--- config.mk ---
export PLATFORM = ihp-sg13g2
export DESIGN_NAME = pipe_hazard_ctl_flat
export DESIGN_NICKNAME = d
export VERILOG_FILES = /design/src/rtl/pipe_hazard_ctl_if.sv /design/src/rtl/pipe_hazard_ctl.sv /design/src/flat_wrapper.sv
export SDC_FILE = /design/constraint.sdc
export NUM_CORES = 1
export LEC_CHECK = 0
export ABC_AREA = 1
export BUFFER_PORTS_ARGS = -buffer_cell sg13g2_buf_1
export CAP_MARGIN = 10
export CORE_UTILIZATION = 45
export DETAILED_ROUTE_END_ITERATION = 12
export GPL_TIMING_DRIVEN = 0
export PLACE_DENSITY_LB_ADDON = 0.08
export RECOVER_POWER = 100
export SLEW_MARGIN = 20
export SYNTH_ARGS = -nofsm -noshare
export SYNTH_HDL_FRONTEND = slang
export SYNTH_SLANG_ARGS = --single-unit
--- constraint.sdc ---
create_clock -name clk -period 3.9 [get_ports clk]
set_clock_uncertainty 0.2 [all_clocks]
set_input_delay 0.39 -clock clk [delete_from_list [all_inputs] [get_ports clk]]
set_output_delay 0.39 -clock clk [all_outputs]
set_load 0.1 [all_outputs]
--- src/rtl/pipe_hazard_ctl_if.sv ---
// pipe_hazard_ctl_if: decode-side hazard/forwarding signals between the pipeline and the hazard controller
interface pipe_hazard_ctl_if #(
  parameter int XLEN = 32,
  parameter int NREG = 32,
  parameter int CNT_W = 16
);
  localparam int AW = $clog2(NREG);
  logic de_valid;
  logic [AW-1:0] de_rs1;
  logic [AW-1:0] de_rs2;
  logic de_use_rs1;
  logic de_use_rs2;
  logic [AW-1:0] de_rd;
  logic de_regwen;
  logic de_is_load;
  logic [XLEN-1:0] rf_data_a;
  logic [XLEN-1:0] rf_data_b;
  logic [XLEN-1:0] exe_fwd_data;
  logic [XLEN-1:0] acc_fwd_data;
  logic [XLEN-1:0] wb_fwd_data;
  logic branch_taken;
  logic [XLEN-1:0] data_a_fwd;
  logic [XLEN-1:0] data_b_fwd;
  logic stall;
  logic flush_de;
  logic flush_exe;
  logic [CNT_W-1:0] stall_cnt;
  logic [CNT_W-1:0] flush_cnt;
  modport master(
    output de_valid, de_rs1, de_rs2, de_use_rs1, de_use_rs2, de_rd, de_regwen, de_is_load,
    output rf_data_a, rf_data_b, exe_fwd_data, acc_fwd_data, wb_fwd_data, branch_taken,
    input data_a_fwd, data_b_fwd, stall, flush_de, flush_exe, stall_cnt, flush_cnt
  );
  modport slave(
    input de_valid, de_rs1, de_rs2, de_use_rs1, de_use_rs2, de_rd, de_regwen, de_is_load,
    input rf_data_a, rf_data_b, exe_fwd_data, acc_fwd_data, wb_fwd_data, branch_taken,
    output data_a_fwd, data_b_fwd, stall, flush_de, flush_exe, stall_cnt, flush_cnt
  );
endinterface

--- src/rtl/pipe_hazard_ctl.sv ---
// pipe_hazard_ctl: scoreboard-based load-use/RAW stall, branch flush and operand forwarding (HAZ_FWD_EN enables forwarding)
module pipe_hazard_ctl #(
  parameter int XLEN = 32,
  parameter int NREG = 32,
  parameter int CNT_W = 16
) (
  input logic clk,
  input logic rst,
  pipe_hazard_ctl_if.slave bus
);
  localparam int AW = $clog2(NREG);
  typedef struct packed {
    logic valid;
    logic [AW-1:0] rd;
    logic regwen;
    logic is_load;
  } slot_t;
  slot_t exe_s, acc_s, wb_s;
  logic [2:0] hit_a, hit_b;
  logic hazard;
  logic unused;
  assign unused = wb_s.is_load;
  function automatic logic hit(slot_t s, logic [AW-1:0] rs, logic use_rs);
    return s.valid && s.regwen && s.rd != '0 && s.rd == rs && use_rs;
  endfunction
  // source matches against each slot, operand selection and hazard outputs
  always_comb begin
    hit_a = {hit(wb_s, bus.de_rs1, bus.de_use_rs1), hit(acc_s, bus.de_rs1, bus.de_use_rs1), hit(exe_s, bus.de_rs1, bus.de_use_rs1)};
    hit_b = {hit(wb_s, bus.de_rs2, bus.de_use_rs2), hit(acc_s, bus.de_rs2, bus.de_use_rs2), hit(exe_s, bus.de_rs2, bus.de_use_rs2)};
`ifdef HAZ_FWD_EN
    bus.data_a_fwd = hit_a[0] ? bus.exe_fwd_data : hit_a[1] ? bus.acc_fwd_data : hit_a[2] ? bus.wb_fwd_data : bus.rf_data_a;
    bus.data_b_fwd = hit_b[0] ? bus.exe_fwd_data : hit_b[1] ? bus.acc_fwd_data : hit_b[2] ? bus.wb_fwd_data : bus.rf_data_b;
    hazard = (hit_a[0] | hit_b[0]) & exe_s.is_load;
`else
    bus.data_a_fwd = bus.rf_data_a;
    bus.data_b_fwd = bus.rf_data_b;
    hazard = |{hit_a, hit_b};
`endif
    bus.stall = bus.de_valid & hazard & ~bus.branch_taken;
    bus.flush_de = bus.branch_taken;
    bus.flush_exe = bus.stall | bus.branch_taken;
  end
  // scoreboard shift chain and saturating event counters
  always_ff @(posedge clk) begin
    if (rst) begin
      exe_s <= '0;
      acc_s <= '0;
      wb_s <= '0;
      bus.stall_cnt <= '0;
      bus.flush_cnt <= '0;
    end else begin
      wb_s <= acc_s;
      acc_s <= exe_s;
      exe_s <= (bus.de_valid && !bus.stall && !bus.branch_taken) ? {1'b1, bus.de_rd, bus.de_regwen, bus.de_is_load} : '0;
      bus.stall_cnt <= (bus.stall && !(&bus.stall_cnt)) ? bus.stall_cnt + 1'b1 : bus.stall_cnt;
      bus.flush_cnt <= (bus.branch_taken && !(&bus.flush_cnt)) ? bus.flush_cnt + 1'b1 : bus.flush_cnt;
    end
  end
endmodule

--- src/flat_wrapper.sv ---
// flat-port wrapper written by rule: the top's interface ports become plain ports
module pipe_hazard_ctl_flat 
#(
  parameter int XLEN = 32,
  parameter int NREG = 32,
  parameter int CNT_W = 16
)
  (clk, rst, bus_de_valid, bus_de_rs1, bus_de_rs2, bus_de_use_rs1, bus_de_use_rs2, bus_de_rd, bus_de_regwen, bus_de_is_load, bus_rf_data_a, bus_rf_data_b, bus_exe_fwd_data, bus_acc_fwd_data, bus_wb_fwd_data, bus_branch_taken, bus_data_a_fwd, bus_data_b_fwd, bus_stall, bus_flush_de, bus_flush_exe, bus_stall_cnt, bus_flush_cnt);
  pipe_hazard_ctl_if #(.XLEN(XLEN), .NREG(NREG), .CNT_W(CNT_W)) bus_i ();
  input logic clk;
  input logic rst;
  input wire logic [$bits(bus_i.de_valid)-1:0] bus_de_valid;
  input wire logic [$bits(bus_i.de_rs1)-1:0] bus_de_rs1;
  input wire logic [$bits(bus_i.de_rs2)-1:0] bus_de_rs2;
  input wire logic [$bits(bus_i.de_use_rs1)-1:0] bus_de_use_rs1;
  input wire logic [$bits(bus_i.de_use_rs2)-1:0] bus_de_use_rs2;
  input wire logic [$bits(bus_i.de_rd)-1:0] bus_de_rd;
  input wire logic [$bits(bus_i.de_regwen)-1:0] bus_de_regwen;
  input wire logic [$bits(bus_i.de_is_load)-1:0] bus_de_is_load;
  input wire logic [$bits(bus_i.rf_data_a)-1:0] bus_rf_data_a;
  input wire logic [$bits(bus_i.rf_data_b)-1:0] bus_rf_data_b;
  input wire logic [$bits(bus_i.exe_fwd_data)-1:0] bus_exe_fwd_data;
  input wire logic [$bits(bus_i.acc_fwd_data)-1:0] bus_acc_fwd_data;
  input wire logic [$bits(bus_i.wb_fwd_data)-1:0] bus_wb_fwd_data;
  input wire logic [$bits(bus_i.branch_taken)-1:0] bus_branch_taken;
  output wire logic [$bits(bus_i.data_a_fwd)-1:0] bus_data_a_fwd;
  output wire logic [$bits(bus_i.data_b_fwd)-1:0] bus_data_b_fwd;
  output wire logic [$bits(bus_i.stall)-1:0] bus_stall;
  output wire logic [$bits(bus_i.flush_de)-1:0] bus_flush_de;
  output wire logic [$bits(bus_i.flush_exe)-1:0] bus_flush_exe;
  output wire logic [$bits(bus_i.stall_cnt)-1:0] bus_stall_cnt;
  output wire logic [$bits(bus_i.flush_cnt)-1:0] bus_flush_cnt;
  assign bus_i.de_valid = bus_de_valid;
  assign bus_i.de_rs1 = bus_de_rs1;
  assign bus_i.de_rs2 = bus_de_rs2;
  assign bus_i.de_use_rs1 = bus_de_use_rs1;
  assign bus_i.de_use_rs2 = bus_de_use_rs2;
  assign bus_i.de_rd = bus_de_rd;
  assign bus_i.de_regwen = bus_de_regwen;
  assign bus_i.de_is_load = bus_de_is_load;
  assign bus_i.rf_data_a = bus_rf_data_a;
  assign bus_i.rf_data_b = bus_rf_data_b;
  assign bus_i.exe_fwd_data = bus_exe_fwd_data;
  assign bus_i.acc_fwd_data = bus_acc_fwd_data;
  assign bus_i.wb_fwd_data = bus_wb_fwd_data;
  assign bus_i.branch_taken = bus_branch_taken;
  assign bus_data_a_fwd = bus_i.data_a_fwd;
  assign bus_data_b_fwd = bus_i.data_b_fwd;
  assign bus_stall = bus_i.stall;
  assign bus_flush_de = bus_i.flush_de;
  assign bus_flush_exe = bus_i.flush_exe;
  assign bus_stall_cnt = bus_i.stall_cnt;
  assign bus_flush_cnt = bus_i.flush_cnt;
  pipe_hazard_ctl #(.XLEN(XLEN), .NREG(NREG), .CNT_W(CNT_W)) u_core (.clk(clk), .rst(rst), .bus(bus_i));
endmodule
# Yosys cells after proc, flatten, opt, wreduce, memory -nomap -nowiden
# Cells that the tools add are included.
[totals] register_bits=53 latchBits=0 ramBits=0 rom_bits=0 word_cells=58 n_memories=0
[classes] addsub=2 mul=0 div=0 magnitude_cmp=0 n_eq_ne=6 n_shift=0 mux=1 bitwise=5 n_reduce_logical=33
[ops] cell="$add 16x1->16 const B" n=2
[ops] cell="$reduce_and 16->1" n=2
[ops] cell="$eq 5x5->1" n=6
[ops] cell="$logic_and 1x1->1" n=22
[ops] cell="$reduce_bool 5->1" n=3
[ops] cell="$mux 8" n=1
[ops] cell="$reduce_or 6->1" n=1
[ops] cell="$logic_not 1->1" n=4
[ops] cell="$and 1x1->1" n=2
[ops] cell="$not 1->1" n=2
[ops] cell="$reduce_or 2->1" n=1
[ops] cell="$or 1x1->1" n=1

# Depth between registers and ports, before layout
# Gate-level depths: netlist (run 1).
[logic_depth] depth_word=12 ltp_mapped=15 ltp_nobuf=15

# Least setup slack after synthesis (run 1)
# Ideal clock, no wire load.
[synth_path] kind="register to register" start="register u_core.bus.flush_cnt[0] (netlist name)" end="register u_core.bus.flush_cnt[9] (netlist name)" setup_time_ns=0.122 arrival_time_ns=1.735 slack_ns=1.843 stages_incl_launch_ff=13 path_buffers=2 path_cell_list="dfrbpq_1 > nand2_2 > nor3_2 > nand4_1 > nor3_2 > nand3_1 > nor3_2 > nand3_1 > buf_4 > buf_16 > nand3_1 > nand2_1 > nor2_1"
[synth_between] elab_chain_cells=3 word_cells_on_any_way=4 classes_between="add/sub (1); reduce/logical (3)"
[synth_lines] element="branches (longest 3 deep; another with $add 16x1->16)"
# Several ways; the timed one is not identified.
# A chain may end at the register's enable or synchronous reset.

# Worst setup path in the final report (run 1)
[layout_path] start="register u_core.bus.stall_cnt[0] (netlist name)" end="register u_core.bus.stall_cnt[6] (netlist name)"
[layout_between] elab_chain_cells=3 word_cells_on_any_way=4 classes_between="add/sub (1); reduce/logical (3)"
[layout_lines] element="branches (longest 3 deep; another with $add 16x1->16)"
# Several ways; the timed one is not identified.

==> results of run 1 <==
area by class of cell:
cell class,count,share of cell area
tie cells,53,0.0544
clock inverters,3,0.00231
multi-input cells,248,0.323
clock buffers,9,0.0185
inverters,24,0.0185
flip-flops and latches,53,0.367
plain buffers,75,0.0855
repair buffers,127,0.130
cells in the final DEF (no fill, tap or decap), types with 9 or more instances in the layout:
| master | netlist | final |
|---|---|---|
| sg13g2_nand2_1 | 51 | 56 |
| sg13g2_nor2b_1 | 21 | 24 |
| sg13g2_nor2_1 | 41 | 43 |
| sg13g2_dfrbpq_1 | 53 | 53 |
| sg13g2_nor3_1 | 16 | 20 |
| sg13g2_nand3_1 | 20 | 20 |
| sg13g2_o21ai_1 | 10 | 10 |
| sg13g2_inv_1 | 24 | 27 |
| sg13g2_a21oi_1 | 24 | 24 |
| sg13g2_xor2_1 | 27 | 27 |
| sg13g2_buf_1 | 70 | 198 |
| sg13g2_xnor2_1 | 9 | 9 |
| sg13g2_buf_4 | 4 | 10 |
| sg13g2_tiehi | 1 | 53 |
sequential cells by signal, indices dropped and copies added, names as in the netlist:
name	count
u_core.bus.flush_cnt	16
u_core.exe_s	7
u_core.wb_s	7
u_core.bus.stall_cnt	16
u_core.acc_s	7
kinds of logic (layout without fill, tap and decap cells):
group | Yosys count | in the layout | share of synthesized area
flip-flops | 53 | 53 | 0.455
AO/OA/AOI/OAI | 34 | 34 | 0.0541
other | 1 | 53 | 0.00127
AND/OR/NAND/NOR | 178 | 178 | 0.268
buffers and inverters | 99 | 238 | 0.130
XOR/XNOR | 36 | 36 | 0.0916
routing by layer:
layer   track usage  share of wire  vias up
Metal1            -              -     1568
Metal2        0.195           0.53     1134
Metal3        0.127           0.47        8
Metal5            0              0        -
Metal4            0         0.0025        0
path summary, 6_finish.rpt:
| path | end | slack, ns | depth (start not counted) |
|---|---|---|---|
| max | u_core.bus.stall_cnt[6]$_SDFFE_PP0P_ | 1.32 | 15 |
| min | u_core.acc_s[7]$_SDFF_PP0_ | 0.07 | 1 |
| max reg2reg | u_core.bus.stall_cnt[6]$_SDFFE_PP0P_ | 1.32 | 15 |
| min reg2reg | u_core.acc_s[7]$_SDFF_PP0_ | 0.07 | 1 |
power groups by stage:
stage / combinational, mW / clock [mW] / sequential, mW
finish: 0.206 / 0.205 / 0.743
detailed placement: 0.207 / 0 / 0.754
global placement: 0.203 / 0 / 0.754
global route: 0.217 / 0.236 / 0.742
floorplan: 0.163 / 0 / 0.762
CTS: 0.207 / 0.215 / 0.743
==> summary by stage, run 1 <==
Cells and area
The post-layout instance count excluding filler cells is 592. The core occupancy in the finished layout is 0.576. The net count of the finished layout is 774.

The fraction of layout instances using a drive strength above 1 is 0.0236. The area of all placed cells without fillers is 7070 um2. The count of inserted antenna diode cells is 0. Counting the fill cells in the layout gives 739. The synthesis-to-finish area growth is 23.9%. The multi-input gate area in the final layout is 2280 um2.

The register cell area after layout is 2600 um2.

Drt
The routed layout has 2,710 vias. After detailed routing, the number of vias per cell comes to 4.58. The routed wire length on Metal3 is 5880 um. In the final routing, the length of wire on Metal2 measures 6710 um. The routed wire length is 12,600 um. The DRC marker count from the first detailed-route iteration is 137. In the routed design, unresolved DRC markers number 0. The length of the first detailed-routing pass in iterations is 4. The average routed wire per standard cell is 21.3 um. Once detail routing completed, the nets flagged for antenna violations numbered 0. In the detailed route, the total length drawn on Metal4 is 32 um.

Timing
The worst path meets setup with 1.32 ns of slack. The worst hold slack across all endpoints is 0.0695 ns. The hold violation total from the final report was 0. The final period utilization is 0.662. Setup repair after global routing left no endpoint under its margin. The number of max-fanout violations in the final report came to 0.

Adding up every negative setup slack in the final design gives 0 ns. The max-slew violation count came to 0. At the pin with the least slew margin, the transition time is 0.443 ns.

Based on the critical path, the design can be clocked at up to 387 MHz. Setup violations remaining at the end of the flow were counted as 0. The worst relative slew slack is 0.823. The smallest clock period supported by the final layout is computed as 2.58 ns.

Clocking
The maximum number of buffers from clock root to sink is 2. The TritonCTS clock tree is done. The clock transition at the registers of the reported paths is 0.05 ns. The number of buffers inserted for hold repair after clock tree synthesis is 0. The total CTS buffers is 9. The later pin in the worst-skew pair is clocked with a latency of 0.23 ns. The clock root buffer is sg13g2_buf_4. After clock tree synthesis, the repair step resized 0 gates. In this run the post-CTS setup repair buffer count came out at 0. Clock tree synthesis found a total of 53 sinks. CTS built an H-tree with a depth of 3.

Worst setup path
The kind of launch point of the worst setup path is a flip-flop. The maximum single-stage delay on the critical path is 0.27 ns. The top fanout value on the critical path is 8. The launching instance or port of the critical path is u_core.bus.stall_cnt[0]$_SDFFE_PP0P_. The worst setup path is of the flip-flop to flip-flop kind. The number of buffers and inverters on the critical path is 2. The critical path capture point type is a flip-flop. The startpoint identified for the worst register-to-register timing path is u_core.bus.stall_cnt[0]$_SDFFE_PP0P_. The arrival time at the worst endpoint is 2.49 ns.

The required time of the critical path is 3.81 ns. The cell class contributing the biggest share of worst-path delay is simple AND/OR/NAND/NOR gates. Traced cell by cell, the critical path runs through nand2_1 > nor2b_1 > nand2_2 > nor2b_1 > nand2_2 > nor2b_1 > nand2_1 > nor2_1 > nand2_1 > nor4_1 > nor2_1 > dlygate4sd2_1 > buf_1 > o21ai_1 > nor2b_1. The dominant cell type by count on the critical path is sg13g2_nor2b_1. The largest individual stage delay along the critical path comes from the cell sg13g2_dlygate4sd2_1.

Synth
Of the post-synthesis cell area, the dominant cell type holds 0.455. The mapped netlist covers 5700 um2. The synthesized area divided by synthesized cell count is 14.2 um2.

The top cell type by total area after synthesis is sg13g2_dfrbpq_1. The number of warnings reported in the yosys synthesis log is 1. After synthesis, the most frequently instantiated cells are sg13g2_buf_1 (70), sg13g2_dfrbpq_1 (53), sg13g2_nand2_1 (51), sg13g2_nor2_1 (41), sg13g2_xor2_1 (27). After synthesis the netlist holds a flip-flop and latch count of 53. By area the synthesized netlist is led by sg13g2_dfrbpq_1 (46%), sg13g2_buf_1 (8.9%), sg13g2_xor2_1 (6.9%).

The most frequently used cell type in the post-synthesis netlist is sg13g2_buf_1. The main flop type after synthesis is sg13g2_dfrbpq_1. The number of different library cells used by synthesis comes to 23. The synthesized instance count is 401. The share of the Yosys chip area taken by registers is 0.455.

Place
In this run, placement finished with an instance count of 580. The half-perimeter wire length after detailed placement is 10,900 um. The congestion estimate from routability-driven global placement came to 0.630. The count of buffers added on input and output ports is 119. The instance area after placement is 7000 um2.

The worst setup timing slack at the placement stage is 1.65 ns.

Die
The boundary pin count is 282. The floorplan step set the die height to 148 um. The chip width is 148 um. In this run the standard cell core region covers 12,300 um2. The overall die area is 21,800 um2. The flow inserted 0 tap cells. Row generation in the floorplan step produced 29 rows. The effective utilization at floorplan is 0.465.

GRT
The initial antenna violation count is 0. The pin count of the biggest net entering global routing is 9. The first global-routing pass estimated 19,300 um of wire. Summed over all layers, the global routing overflow is 0. The via count of the first global-routing pass is 2,841. In the global route stage, overall resource usage came out at 0.0787.

Power and ir drop
The power density over the cells is 163 nW/um2. The internal power contribution is 0.866 mW. Total power for the finished layout comes to 1.15 mW. The switching power share of the total is 0.250.

The share of total power dissipated in combinational logic is 0.179. The part of the total power dissipated in sequential elements is 0.644. The clock share of power is 0.178. Summed over all cells, the static leakage comes to 340 nW. The maximum VDD drop is 1780 uV. The analysis attributes to net switching a power of 0.289 mW.

Outcome
The run finished with clean final reports.

Hold path
The path category of the worst min-delay check is flip-flop to flip-flop. The worst hold path begins at u_core.exe_s[7]$_SDFF_PP0_.

Job
The tool flagged a number of max-cap violations equal to 0.
Power figures use the tool's default switching activity.
==> run 2, diff against run 1 <==
--- a/config.mk
+++ b/config.mk
@@ -8,7 +8,7 @@
 export ABC_AREA = 1
 export BUFFER_PORTS_ARGS = -buffer_cell sg13g2_buf_1
 export CAP_MARGIN = 10
-export CORE_UTILIZATION = 45
+export CORE_UTILIZATION = 38
 export DETAILED_ROUTE_END_ITERATION = 12
 export GPL_TIMING_DRIVEN = 0
 export PLACE_DENSITY_LB_ADDON = 0.08
==> constraint.sdc (replaced) <==
create_clock -name clk -period 2.15 [get_ports clk]
set_clock_uncertainty 0.2 [all_clocks]
set_input_delay 0.215 -clock clk [delete_from_list [all_inputs] [get_ports clk]]
set_output_delay 0.215 -clock clk [all_outputs]
set_load 0.1 [all_outputs]
==> summary by stage, run 2 (same netlist as run 1, synthesis figures left out) <==
Drt
The average routed wire per standard cell came to 20.9 um (-1.7%). The per-cell via count in the routed design is 4.63 (+1.2%). The count of nets left with antenna violations after detail routing is 0 (unchanged). The DRC marker count from the first detailed-route iteration is 105 (-23%). The count of unresolved DRC violations after routing is 0 (unchanged).

The length of the first detailed-routing pass in iterations came to 4 (unchanged). The routed wire length is 13,800 um (+9.0%). The vias after detailed routing is 3,044 (+12%).

Worst setup path
The worst setup path is launched from a flip-flop. The number of cells on the worst reg-to-reg path came to 22 (+7). The maximum single-stage delay on the critical path came to 0.20 ns (-0.07 ns). The critical register-to-register path startpoint is u_core.bus.flush_cnt[0]$_SDFFE_PP0P_.

The worst register-to-register path ends at u_core.bus.flush_cnt[3]$_SDFFE_PP0P_. The critical path in this run is classified as flip-flop to flip-flop. The dominant cell type by count on the critical path is sg13g2_buf_1. The required time of the critical path is 2.07 ns (-1.74 ns). The worst-path cell with the longest stage delay is sg13g2_dfrbpq_2.

The buffer and inverter count on the worst path is 18 (+16). The arrival time at the worst endpoint is 2.08 ns (-0.41 ns). Traced cell by cell, the critical path runs through nand2_2 > nor3_2 > buf_1 > buf_1 > buf_1 > buf_1 > buf_1 > buf_1 > buf_1 > buf_1 > buf_1 > buf_1 > buf_1 > buf_1 > buf_1 > buf_1 > buf_1 > buf_1 > buf_1 > inv_1 > a21oi_1 > nor2_1. The worst setup path is captured at a flip-flop. The top fanout value on the critical path is 4 (-4). The cell class contributing the biggest share of worst-path delay is buffers and inverters. The minimum setup slack among reg-to-reg paths is -0.01 ns (-1.33 ns).

Die
The count of inserted tapcells is 0 (unchanged). The boundary pin count is 282 (unchanged). The floorplan row count is 32 (+10%). The effective utilization at floorplan came to 0.387 (-0.0785). The overall die area came to 24,800 um2 (+14%).

The floorplan die height came to 158 um (+6.7%). The chip width is 158 um (+6.7%). The area of the core is 14,700 um2 (+20%).

GRT
The Metal4 usage came to 0 (unchanged). The total grt overflow is 0 (unchanged). The initial antenna violation count is 0 (unchanged). The first-pass GRT wire length is 18,700 um (-3.3%). The Metal2 track utilization from global routing came to 0.167 (-0.0279). The pin count of the biggest net entering global routing is 9 (unchanged). The via count of the first global-routing pass came to 2,884 (+1.5%). The layer flagged by global routing as most heavily used is Metal2. The Metal3 track utilization from global routing is 0.105 (-0.0227).

The total routing usage reported by global routing was 0.0663 (-0.0124).

Clocking
The clock transition at the registers of the reported paths was 0.05 ns (about the same). The total CTS buffers is 9 (unchanged). The TritonCTS clock tree is done.

The latest clock arrival within the worst-skew pair is 0.23 ns (about the same). The maximum number of buffers from clock root to sink was 2 (unchanged). Clock tree synthesis selected as its root buffer the cell sg13g2_buf_4. The total number of clock tree sinks was 53 (unchanged). The count of H-tree levels built during CTS is 3 (unchanged).

Timing
The max-slew violation count came to 0 (unchanged). The highest achievable clock rate came to 462 MHz (+19%). The number of max-fanout violations in the final report is 0 (unchanged).

The hold violation total from the final report is 0 (unchanged). The final period utilization is 1.01 (+0.344). The accumulated negative setup slack is -0.0130 ns (-0.0130 ns). The worst relative slew slack is 0.824 (+0.000951). The final setup violation count is 1 (+1).

Setup repair after global routing could not meet its margin everywhere. The shortest period the worst path allows is 2.16 ns (-0.420 ns). The transition time at the pin with the least slew margin is 0.441 ns (-0.00239 ns). The final worst slack is -0.0130 ns (-1.33 ns).

Cells and area
The fraction of layout instances using a drive strength above 1 is 0.0746 (+0.0509). The register cell area after layout is 2600 um2 (+0.28%). The largest registers in the layout are u_core.bus.flush_cnt: 16 flops, u_core.bus.stall_cnt: 16 flops. The synthesis-to-finish area growth is 36.0%.

The count of inserted antenna diode cells is 0 (unchanged). The multi-input gate area in the final layout is 2400 um2 (+5.1%). The number of inserted filler cells in the final layout is 875 (+18%). The commonest non-fill, non-tap cell in the layout is sg13g2_buf_1.

The post-layout instance count excluding filler cells is 657 (+11%). The count of nets after finishing is 839 (+8.4%). The library cells used most frequently in the layout, excluding fill and tap cells, are sg13g2_buf_1 (251), sg13g2_tiehi (53), sg13g2_dfrbpq_1 (49), sg13g2_nand2_1 (48), sg13g2_nor2_1 (41).

The core occupancy in the finished layout is 0.526 (-0.0505).

Hold path
For hold timing, the worst endpoint is u_core.exe_s[7]$_SDFF_PP0_. The startpoint of the tightest hold check path is bus_de_valid. The depth of the worst hold-timing path was 3 (+2). The path category of the worst min-delay check is input port to flip-flop.

Power and ir drop
The sum of internal, switching and leakage power is 2.11 mW (+82%). The maximum VDD drop is 2950 uV (+65%). The leakage component of the power was 468 nW (+37%).

The power density over the cells came to 272 nW/um2 (+66%).

Place
The half-perimeter wire length after detailed placement is 10,900 um (+0.44%). The number of cells in the design after placement is 580 (unchanged). The routability-driven placement congestion ratio was 0.509 (-19%).

The count of input and output buffers is 119 (unchanged).

Job
The count of max-cap constraint violations came to 0 (unchanged).

Outcome
The run finished, with violations left. The checks that failed: setup timing.
[run 2: worst max path at each step]
stage	startpoint	to	depth (start not counted)
2_1_floorplan	u_core.bus.flush_cnt[0]$_SDFFE_PP0P_	u_core.bus.flush_cnt[9]$_SDFFE_PP0P_	12
3_3_place_gp	bus_de_rs2[3]	bus_stall	10
3_5_place_dp	u_core.bus.flush_cnt[0]$_SDFFE_PP0P_	u_core.bus.flush_cnt[9]$_SDFFE_PP0P_	13
4_1_cts	u_core.bus.flush_cnt[0]$_SDFFE_PP0P_	u_core.bus.flush_cnt[8]$_SDFFE_PP0P_	13
5_1_grt	u_core.bus.flush_cnt[0]$_SDFFE_PP0P_	u_core.bus.flush_cnt[3]$_SDFFE_PP0P_	22
6_report	u_core.bus.flush_cnt[0]$_SDFFE_PP0P_	u_core.bus.flush_cnt[3]$_SDFFE_PP0P_	22
[run 2: area by class of cell]
type,instances,area share
clock inverter,3,0.00211
multi-input combinational,248,0.309
buffer,75,0.0800
clock buffer,9,0.0168
timing repair buffer,192,0.190
sequential,53,0.336
tie,53,0.0496
inverter,24,0.0168
[run 2: tightest hold or removal path: stages]
cell and delay, ns:
sg13g2_buf_1 0.07, sg13g2_inv_1 0.03, sg13g2_nor3_1 0.09
[run 2: report_power, final]
| group | total (mW) | internal (mW) | switching (mW) |
|---|---|---|---|
| Combinational | 0.391 | 0.0814 | 0.309 |
| Clock | 0.368 | 0.159 | 0.209 |
| Sequential | 1.35 | 1.34 | 0.00587 |
[run 2: repair_timing]
item	in CTS	in global routing
hold buffers	6	0
setup endpoints to repair	0	23
hold endpoints to repair	6	0
setup buffers	0	59
gates resized for setup	0	20
[run 2: metrics by stage]
stage	setup WS [ns]	hold slack, ns	area, um2
after floorplan	0.0931	0.0569	6080
after global placement	0.226	0.0620	6940
after detailed placement	0.0454	0.0631	7000
after CTS	0.0132	0.0172	7250
after global routing	-0.228	0.0304	7750
final	-0.0130	0.0302	7750
[run 2: layer usage]
metal   routed length [um]  up-vias
Metal4                 327        0
Metal2                7640     1287
Metal5                   0        -
Metal1                   -     1703
Metal3                5790       54
